**config.mk**
```make
export PLATFORM = asap7
export DESIGN_NAME = binary_search_engine
export DESIGN_NICKNAME = d
export VERILOG_FILES = /design/src/rtl/binary_search_engine.sv
export SDC_FILE = /design/constraint.sdc
export NUM_CORES = 1
export LEC_CHECK = 0
export BUFFER_PORTS_ARGS = -buffer_cell BUFx3_ASAP7_75t_R
export CORE_MARGIN = 3
export CORE_UTILIZATION = 44
export CORNER = BC
export CTS_CLUSTER_DIAMETER = 10
export DETAILED_ROUTE_END_ITERATION = 16
export PLACE_DENSITY_LB_ADDON = 0.05
export SYNTH_ARGS = -nofsm -noshare
export SYNTH_HDL_FRONTEND = slang
export SYNTH_SLANG_ARGS = --single-unit
```
**constraint.sdc**
```tcl
# times in ps, capacitances in fF
create_clock -name Clock -period 390 [get_ports Clock]
set_input_delay 39 -clock Clock [delete_from_list [all_inputs] [get_ports Clock]]
set_output_delay 39 -clock Clock [all_outputs]
set_load 1 [all_outputs]
```
**src/rtl/binary_search_engine.sv**
```systemverilog
// binary_search_engine: binary search over a sorted, ascending, synchronous-read RAM
// with configurable read latency; reports found/index (or insertion point) and probe count.
module binary_search_engine #(
  parameter int DATA_W = 8,
  parameter int ADDR_W = 5,
  parameter int RD_LAT = 1,
  localparam int PW = $clog2(ADDR_W + 2)
) (
  input  logic              Clock,
  input  logic              Resetn,
  input  logic              Start,
  input  logic [DATA_W-1:0] A,
  output logic [ADDR_W-1:0] Ram_Addr,
  input  logic [DATA_W-1:0] Ram_Data,
  output logic              Busy,
  output logic              Done,
  output logic              Found,
  output logic [ADDR_W:0]   Index,
  output logic [PW-1:0]     Probes
);
  localparam int SW = ADDR_W + 2;
  localparam int DEPTH = 2 ** ADDR_W;
  localparam int LW = $clog2(RD_LAT) + 1;
  typedef enum logic [1:0] {IDLE, PROBE, CMP, DONE} state_t;
  state_t state_q, state_d;
  logic signed [SW-1:0] l_q, l_d, r_q, r_d, mid;
  logic signed [SW:0] sum;
  logic [DATA_W-1:0] key_q, key_d;
  logic [LW-1:0] lat_q, lat_d;
  logic found_q, found_d;
  logic [ADDR_W:0] index_q, index_d;
  logic [PW-1:0] probes_q, probes_d;
  // one spare bit keeps L+R from wrapping before the arithmetic halve
  assign sum = (SW+1)'(l_q) + (SW+1)'(r_q);
  assign mid = SW'(sum >>> 1);
  assign Ram_Addr = mid[ADDR_W-1:0];
  assign Busy = (state_q == PROBE) || (state_q == CMP);
  assign Done = state_q == DONE;
  assign Found = found_q;
  assign Index = index_q;
  assign Probes = probes_q;
  always_ff @(posedge Clock) begin
    if (!Resetn) begin
      state_q  <= IDLE;
      l_q      <= '0;
      r_q      <= SW'(DEPTH - 1);
      key_q    <= '0;
      lat_q    <= '0;
      found_q  <= 1'b0;
      index_q  <= '0;
      probes_q <= '0;
    end else begin
      state_q  <= state_d;
      l_q      <= l_d;
      r_q      <= r_d;
      key_q    <= key_d;
      lat_q    <= lat_d;
      found_q  <= found_d;
      index_q  <= index_d;
      probes_q <= probes_d;
    end
  end
  always_comb begin
    state_d  = state_q;
    l_d      = l_q;
    r_d      = r_q;
    key_d    = key_q;
    lat_d    = lat_q;
    found_d  = found_q;
    index_d  = index_q;
    probes_d = probes_q;
    case (state_q)
      IDLE: if (Start) begin
        key_d    = A;
        l_d      = '0;
        r_d      = SW'(DEPTH - 1);
        probes_d = '0;
        lat_d    = '0;
        found_d  = 1'b0;
        index_d  = '0;
        state_d  = PROBE;
      end
      PROBE: begin
        lat_d   = (lat_q == LW'(RD_LAT - 1)) ? '0 : lat_q + 1'b1;
        state_d = (lat_q == LW'(RD_LAT - 1)) ? CMP : PROBE;
      end
      CMP: begin
        probes_d = probes_q + 1'b1;
        if (key_q == Ram_Data) begin
          found_d = 1'b1;
          index_d = mid[ADDR_W:0];
          state_d = DONE;
        end else begin
          l_d = (key_q > Ram_Data) ? mid + SW'(1) : l_q;
          r_d = (key_q < Ram_Data) ? mid - SW'(1) : r_q;
          // crossed bounds: L is where the key would be inserted
          index_d = (l_d > r_d) ? l_d[ADDR_W:0] : index_q;
          state_d = (l_d > r_d) ? DONE : PROBE;
        end
      end
      DONE: state_d = Start ? DONE : IDLE;
      default: state_d = IDLE;
    endcase
  end
endmodule
```
==> results of run 1 <==
## critical path: cells and delay by family, from the launching register on
kind                     cells  cell delay, ps
adder cells (fa/ha/maj)      5             125
buffers and inverters        5              76
AND/OR/NAND/NOR              2              36
AO/OA/AOI/OAI                7             102
flip-flops                   1              43
## worst max path at each step
stage	end	slack [ps]	cells after the start
final	Index[0]	-5	19
after global routing	Index[0]	-19	17
after CTS	Index[0]	-7	17
after detailed placement	Index[1]	-15	14
after global placement	Index[1]	-8	12
after floorplan	Index[4]	-49	17
## flip-flops by register name (all words and copies together), names as in the netlist
| register | count |
|---|---|
| l_q | 7 |
| r_q | 7 |
| Found | 1 |
| key_q | 8 |
| Index | 6 |
| state_q | 2 |
| Probes | 3 |
## cells in the final DEF (no fill, tap or decap), drive strengths merged, types with 4 or more instances in the layout
| master | count |
|---|---|
| XOR2 | 12 |
| MAJ | 8 |
| OA211 | 18 |
| XNOR2 | 15 |
| OR3 | 12 |
| AOI221 | 4 |
| OA21 | 14 |
| INV | 34 |
| OR5 | 4 |
| AO21 | 30 |
| BUF | 77 |
| NOR2 | 11 |
| AOI21 | 8 |
| DFFHQN | 34 |
| AND3 | 10 |
| AOI211 | 4 |
| OR2 | 7 |
| AND2 | 21 |
| AO221 | 4 |
| AO32 | 4 |
| NAND2 | 29 |
| AO31 | 4 |
| AND4 | 4 |
## per-stage QoR
step	util [%]	setup slack, ps	setup TNS [ps]
floorplan	-	-48.6	-300
global placement	53.2	-7.96	-34.2
detailed placement	53.2	-15.2	-79.4
CTS	54.5	-7.25	-9.91
global route	54.7	-19.3	-79.8
finish	54.7	-4.75	-4.75
## Yosys cell counts (4+ instances only)
cell type  number
DFFHQNx1       34
NOR2x1         11
AO31x2          4
XOR2x2         12
AND2x2         20
MAJx2           8
OR3x1          12
AND3x1         10
NAND2x1        29
AO221x1         4
INVx1          31
XNOR2x2        11
OA21x2         14
AO32x1          4
OR2x2           7
BUFx6f          4
OA211x2        18
AOI211x1        4
AOI221x1        4
AO21x1         29
BUFx2          10
AOI21x1         8
OR5x1           4
XNOR2x1         4
## routing by layer
metal / GRT usage, % / vias to the layer above / share of wire (%)
M1: - / 1261 / -
M2: 10.6 / 1729 / 42
M3: 7.92 / 166 / 44
M4: 1.58 / 28 / 9.4
M5: 1.44 / 0 / 4.3
M6: 0 / 0 / 0
M7: 0 / - / 0
## cell type report
class / count / area, sq um / share of cell area [%]
clock buffers: 6 / 0.481 / 0.997
clock inverters: 1 / 0.0729 / 0.151
flip-flops and latches: 34 / 9.91 / 20.5
well taps: 68 / 1.98 / 4.11
repair buffers: 71 / 6.31 / 13.1
inverters: 33 / 1.57 / 3.26
multi-input cells: 243 / 27.9 / 57.9
## power by group
| group | total (mW) | switching [mW] | internal [mW] |
|---|---|---|---|
| registers | 0.146 | 0.00771 | 0.138 |
| logic | 0.113 | 0.0540 | 0.0592 |
| clock network | 0.0736 | 0.0486 | 0.0250 |
## timing repair
item | 4_1_cts | 5_1_grt
pin swaps | 15 | 15
setup buffers | 5 | 2
setup endpoints to repair | 6 | 6
gates resized for setup | 0 | 1
hold endpoints to repair | 0 | 0
hold buffers | 0 | 0
cloned | 1 | 0
## cells by family (layout without fill, tap and decap cells)
family	after synthesis	after routing	synth area share, %
DFF	34	34	24.2
AOI/OAI and AO/OA	103	103	30.8
adders and majority gates	11	11	4.06
buffers and inverters	50	111	7.59
and+or+nand+nor	102	102	22.6
xor gates and xnor gates	27	27	10.7
==> results_dict.tcl, run 1 <==
set metrics [dict create \
    initial_core_util_pct 46.4 \
    clock-sinks 34 \
    cp-end-kind "flop" \
    cp.required_ps 419 \
    critPathSlowestCell "DFFHQNx1" \
    placed_cells_incl_taps 441 \
    arrival_ps 424 \
    fin_cells 456 \
    hp-class "input pin to flop" \
    fin_ws_ps -4.75 \
    peakVddDrop_mv 1.83 \
    clockRootBuffer "BUFx2" \
    reg2reg_to "Index[0]" \
    grt_usage_pct 4.44 \
    syn_inst 327 \
    grt_max_degree 33 \
    clock_skew_ps 3.14 \
    synth_area_leaders "DFFHQNx1, AO21x1, NAND2x1, OA211x2, XOR2x2" \
    fmax_ghz 2.53 \
    insertion_delay_ps 39 \
    drc 0 \
    period_share_pct 101 \
    viasPerCell 6.98 \
    rsz0062_at_grt "true" \
    whs_path_depth 2 \
    grt_overflow 0 \
    reg2reg_from "l_q[0]" \
    final_area_sq_um 48.3 \
    yosysSeqAreaShare_pct 24.2 \
    io_pins 36 \
    synth_top_cell_by_area "DFFHQNx1" \
    syn_nets 349 \
    yosysWarnings 1 \
    violations "negative setup slack" \
    fill_cells 507 \
    min_to "key_q[7]" \
    p_leak_nw 35.8 \
    cts_max_level 2 \
    drv_slew 0 \
    worstSetupStartpoint "l_q[0]" \
    gp_congestion 0.553 \
    hold_viol 0 \
    num_vias 3184 \
    drt-m2-wl_um 394 \
    async_flop_share_pct 0 \
    dominantRegCellSynth "DFFHQNx1" \
    synth_seq_cells 34 \
    ys_types 40 \
    r2r_cells 19 \
    syn_area_sq_um 40.9 \
    critical_path.max_stage_delay_ps 44 \
    path_clk_slew_ps 26 \
    die_w_um 15.6 \
    antennaDiodeCount 0 \
    wl_m3_um 406 \
    first_pass_iters 4 \
    power_density_mw_per_mm2 6900 \
    whs_ps 16.3 \
    slew_headroom_pct 61.5 \
    tightest_slew_ps 123 \
    dieArea_sq_um 245 \
    min_period_ps 395 \
    dp_hpwl_um 728 \
    drive_above_1_share_pct 47.4 \
    wl_m4_um 87 \
    cp_max_fo 6 \
    postPlaceCellArea_sq_um 46.9 \
    status "complete, but fails checks" \
    cap_violations 0 \
    r2r_slack_ps -5 \
    area_growth_pct 17.9 \
    core_area_sq_um 88.2 \
    synth_top_area_share_pct 24.2 \
    cts_tree "built" \
    grt_pass1_wl_um 1420 \
    die_h_um 15.6 \
    cp-start-kind "flop" \
    wl_per_cell_um 2.04 \
    totalWireLength_um 929 \
    path_class "flop to flop" \
    grt_pass1_vias 2832 \
    io_buffers 35 \
    cts_buffers 5 \
    syn_avg_cell_area_sq_um 0.125 \
    p_total_mw 0.333 \
    crit_chain "NOR2x1 > FAx1 > MAJx2 > AO21x1 > MAJx2 > MAJx2 > INVx2 > FAx1 > INVx1 > BUFx3 > BUFx3 > AO21x1 > AO31x2 > AO21x1 > AOI21x1 > AOI211x1 > BUFx6f > OR3x1 > AOI21x1" \
    hp-start "A[7]" \
    fp-row-count 34 \
    dr.first_iter.drc_count 76 \
    ctsLongestPathBuffers 2 \
    fin_nets 410 \
    setup_violations 1 \
    ant_nets 0 \
]
(Power assumes the default switching activity.)
==> run 2, diff against run 1 <==
- CORE_MARGIN: 3 -> unset
==> run 2 against run 1 <==
Critical path type unchanged. Hold slack better by 0.54 ps. Worst setup slack lost 5.8 ps. Utilization fell by 1.8 points. Critical endpoint unchanged. First-iteration DRC count fell by 33%. The run still ends with negative setup slack unresolved. Critical path depth decreased by 1. Highest routed layer unchanged. Via count down 4.6%.
==> results_dict.tcl, run 2 (synthesized netlist as in run 1, its figures left out) <==
set metrics [dict create \
    period_share_pct 103 \
    status "complete, but fails checks" \
    cp.required_ps 418 \
    fp-row-count 35 \
    viasPerCell 6.72 \
    sw_frac_of_total_pct 30.0 \
    internal-power_mw 0.249 \
    fin_ws_ps -10.5 \
    initial_core_util_pct 45.1 \
    drc 0 \
    io_pins 36 \
    cp-end-kind "flop" \
    hold_viol 0 \
    drv_slew 0 \
    grt_pass1_wl_um 1320 \
    ant_nets 0 \
    cp-start-kind "flop" \
    rsz0062_at_grt "true" \
    tightest_slew_ps 122 \
    cts-resized-gates 0 \
    power_density_mw_per_mm2 7390 \
    fill_cells 489 \
    crit_chain "NOR2x1 > FAx1 > BUFx3 > MAJx2 > AO21x1 > MAJx2 > MAJx2 > INVx2 > FAx1 > INVx1 > OR5x1 > AO31x2 > AO31x2 > AOI211x1 > AOI211x1 > BUFx6f > OR3x1 > AOI21x1" \
    p_total_mw 0.355 \
    grt_usage_pct 7.42 \
    postPlaceCellArea_sq_um 46.7 \
    largest_register "key_q" \
    cts_max_level 2 \
    grt_pass1_vias 2807 \
    final_cell_mix "BUFx3, DFFHQNx1, INVx1, AO21x1, NAND2x1" \
    final_common_cell "BUFx3" \
    hp-class "input pin to flop" \
    clock_skew_ps 3.77 \
    largestRegisters "key_q (8), l_q (7), r_q (7)" \
    dr.first_iter.drc_count 51 \
    path_class "flop to flop" \
    cts_buffers 5 \
    final_area_sq_um 48.1 \
    num_vias 3039 \
    antennaDiodeCount 0 \
    drive_above_1_share_pct 46.3 \
    core_area_sq_um 90.8 \
    clockRootBuffer "BUFx2" \
    path_clk_slew_ps 25 \
    pwr-share-clk_pct 27.4 \
    final_core_utilization_pct 52.9 \
    cp_max_fo 11 \
    totalWireLength_um 827 \
    die_w_um 11.6 \
    grt_overflow 0 \
    ctsLongestPathBuffers 2 \
    arrival_ps 428 \
    cap_violations 0 \
    cp_common_cell "MAJx2" \
    io_buffers 35 \
    critical_path.max_stage_delay_ps 43 \
    die_h_um 11.6 \
    switchingPower_mw 0.107 \
    seq_power_share_pct 41.1 \
    fmax_ghz 2.50 \
    grt_max_degree 33 \
    p_leak_nw 35.6 \
    wl_per_cell_um 1.83 \
    peakVddDrop_mv 2.30 \
    gp_congestion 0.562 \
    final.setup.tns_ps -26.1 \
    dieArea_sq_um 136 \
    min_period_ps 401 \
    power_frac_comb_pct 31.4 \
    largest_register_ffs 8 \
    violations "negative setup slack" \
    area_growth_pct 17.4 \
    clock-sinks 34 \
    slew_headroom_pct 62.0 \
    cts_tree "built" \
    first_pass_iters 3 \
    dp_hpwl_um 654 \
    fin_nets 404 \
    critPathSlowestCell "DFFHQNx1" \
    setup_violations 6 \
    cts_hold_buf 0 \
    insertion_delay_ps 39 \
]
## run 2: changes by cell type in the layout (fill, tap and decap cells not counted), sizes merged
cell  previous run  this run
BUF             77        72
INV             34        33
## run 2: final timing paths
path                            slack (ps)     start  cells past startpoint       end
worst max-delay path                   -11    r_q[0]                     18  Index[0]
worst min-delay path                    17      A[2]                      2  key_q[2]
worst max register to register         -11    r_q[0]                     18  Index[0]
worst min register to register          49  Index[0]                      3  Index[0]
## run 2: layout make-up
cell class              count  area, sq um  area share [%]
inverters                  33         1.56            3.25
multi-input cells         243         27.9            58.1
clock buffers               7        0.831            1.73
flip-flops and latches     34         9.91            20.6
well taps                  70         2.04            4.25
repair buffers             65         5.80            12.1
## run 2: what timing repair did
item	in CTS	in global routing
pin swaps	3	1
setup buffers	6	0
endpoints found under the setup margin	6	7
## run 2: power by group through the flow
| stage | Combinational [mW] | Clock (mW) | Sequential [mW] |
|---|---|---|---|
| after floorplan | 0.0900 | 0 | 0.150 |
| after global placement | 0.110 | 0 | 0.152 |
| after detailed placement | 0.110 | 0 | 0.151 |
| after CTS | 0.112 | 0.0987 | 0.146 |
| after global routing | 0.116 | 0.103 | 0.147 |
| final | 0.112 | 0.0975 | 0.146 |
## run 2: through the flow
step	hold WS [ps]	setup slack, ps	std cells
floorplan	44.5	-48.6	327
global placement	48.7	-8.04	439
detailed placement	48.6	-10.7	439
CTS	16.3	-12.4	452
global route	14.1	-27.9	452
finish	16.9	-10.5	452
## run 2: per-layer routing
metal	vias to the layer above	global-route usage (%)	wire (um)
M1	1249	-	-
M2	1614	17.5	346
M3	155	14.6	387
M4	21	2.51	75
M5	0	1.44	17
M6	0	0	0
M7	-	0	0
## run 2: critical path: cells and delay by family (launching register included)
family	cells	cell delay (ps)
buffers and inverters	4	64
AO/OA/AOI/OAI	6	92
AND/OR/NAND/NOR	3	70
adder cells (fa/ha/maj)	5	118
flip-flops	1	43
==> run 3, diff against run 2 <==
- CORE_MARGIN: unset -> 1.2
- PLACE_DENSITY: unset -> 0.69
- PLACE_DENSITY_LB_ADDON: 0.05 -> unset
==> run 3 against run 2 <==
The run now ends clean. Worst setup slack better by 12 ps. Clock-buffer cell count up 1. Critical path depth down 1. Routed wire length down 0.24%. Sequential share of layout area down 0.11 points. Clock skew down 0.46 ps. Critical endpoint unchanged. Largest cell class unchanged.
==> results_dict.tcl, run 3 (synthesized netlist as in run 1, its figures left out) <==
set metrics [dict create \
    crit_chain "NOR2x1 > FAx1 > MAJx2 > AO21x1 > MAJx2 > MAJx2 > INVx2 > FAx1 > BUFx3 > OA31x2 > OR3x1 > AO31x2 > AOI211x1 > AOI211x1 > BUFx6f > OR3x1 > AOI21x1" \
    rsz0062_at_grt "true" \
    wl_m3_um 399 \
    grt_pass1_wl_um 1350 \
    path_class "flop to flop" \
    cp_max_fo 11 \
    drv_slew 0 \
    num_vias 3120 \
    io_buffers 35 \
    wl_m4_um 72 \
    clock-sinks 34 \
    status "finished, final reports clean" \
    cts_tree "built" \
    fill_cells 445 \
    cts_buffers 5 \
    largest_register_ffs 8 \
    io_pins 36 \
    grt_overflow 0 \
    cp.required_ps 419 \
    area_growth_pct 18.1 \
    wl_per_cell_um 1.82 \
    cp-end-kind "flop" \
    critPathSlowestCell "DFFHQNx1" \
    cap_violations 0 \
    drc 0 \
    initial_core_util_pct 45.3 \
    fmax_ghz 2.57 \
    dieArea_sq_um 145 \
    arrival_ps 417 \
    path_clk_slew_ps 26 \
    fin_nets 404 \
    drive_above_1_share_pct 46.5 \
    clockRootBuffer "BUFx2" \
    hold_viol 0 \
    slew_headroom_pct 61.9 \
    cp_common_cell "MAJx2" \
    power_density_mw_per_mm2 7880 \
    whs_ps 16.3 \
    hp-class "input pin to flop" \
    pre_cts_ws_ps -15.5 \
    gp_congestion 0.595 \
    largest_register "key_q" \
    clock_skew_ps 3.31 \
    final_common_cell "BUFx3" \
    largestRegisters "key_q (8), l_q (7), r_q (7)" \
    setup_violations 0 \
    die_w_um 12.0 \
    peakVddDrop_mv 4.13 \
    fin_cells 453 \
    placed_cells_incl_taps 434 \
    grt_max_degree 33 \
    grt_pass1_vias 2871 \
    cts_max_level 2 \
    insertion_delay_ps 39 \
    grt_usage_pct 6.92 \
    cp-start-kind "flop" \
    period_share_pct 99.7 \
    ant_nets 0 \
    tightest_slew_ps 122 \
    totalWireLength_um 825 \
    first_pass_iters 4 \
    drt-m2-wl_um 340 \
    ctsLongestPathBuffers 2 \
    antennaDiodeCount 0 \
    p_total_mw 0.381 \
    fin_ws_ps 1.26 \
    dp_hpwl_um 656 \
    final_core_utilization_pct 53.5 \
    core_area_sq_um 90.3 \
    final_cell_mix "BUFx3, DFFHQNx1, INVx1, AO21x1, NAND2x1" \
    min_period_ps 389 \
    dr.first_iter.drc_count 68 \
    die_h_um 12.0 \
    p_leak_nw 35.7 \
    critical_path.max_stage_delay_ps 43 \
    fp-row-count 35 \
    cts-resized-gates 0 \
    viasPerCell 6.89 \
]
## run 3: cell count changes in the layout (fill, tap and decap cells not counted)
cell / before / now
BUFx12: 2 / 1
BUFx24: 0 / 1
BUFx3: 63 / 64
BUFx4f: 0 / 1
BUFx6f: 2 / 1
## run 3: path summary, 6_finish.rpt
check	endpoint	start	slack [ps]	depth (start not counted)
worst max-delay path	Index[0]	r_q[0]	1	17
worst max register to register	Index[0]	r_q[0]	1	17
worst min register to register	Index[0]	Index[0]	50	3
worst min-delay path	key_q[5]	A[5]	16	2
## run 3: per-stage QoR
step           setup TNS [ps]  instance area, sq um
2_1_floorplan            -300                  41.0
3_3_place_gp            -48.3                  46.2
3_5_place_dp            -75.4                  46.2
4_1_cts                 -3.83                  48.2
5_1_grt                 -48.6                  48.3
6_report                    0                  48.3
## run 3: layout make-up
type / count / area [sq um] / share of cell area (%)
Multi-Input combinational cell: 243 / 27.9 / 57.8
Sequential cell: 34 / 9.91 / 20.5
Timing Repair Buffer: 65 / 5.74 / 11.9
Tap cell: 70 / 2.04 / 4.22
Inverter: 33 / 1.56 / 3.23
Clock buffer: 8 / 1.15 / 2.38
## run 3: critical path: cells and delay by family (launching register included)
kind,cells,cell delay [ps]
compound gates,6,94
buf+inv,3,50
simple gates,3,62
fa+ha+maj,5,126
flops,1,43
## run 3: timing repair
action	in CTS	in global routing
setup buffers	10	1
pin swaps	4	6
setup endpoints to repair	6	6
hold buffers	0	0
## run 3: metal layers
metal  vias to the layer above  track usage, %  part of all wire [%]
M7                           -               0                     0
M6                           0               0                     0
M5                           0           0.920                   1.5
M4                          20            2.00                   8.7
M3                         179            14.5                    48
M2                        1668            15.9                    41
M1                        1253               -                     -
## run 3: where the power goes
part | switching [mW] | internal [mW] | leakage, nW
sequential | 0.00769 | 0.138 | 5.36
combinational | 0.0533 | 0.0575 | 29.4
clock | 0.0493 | 0.0747 | 0.989
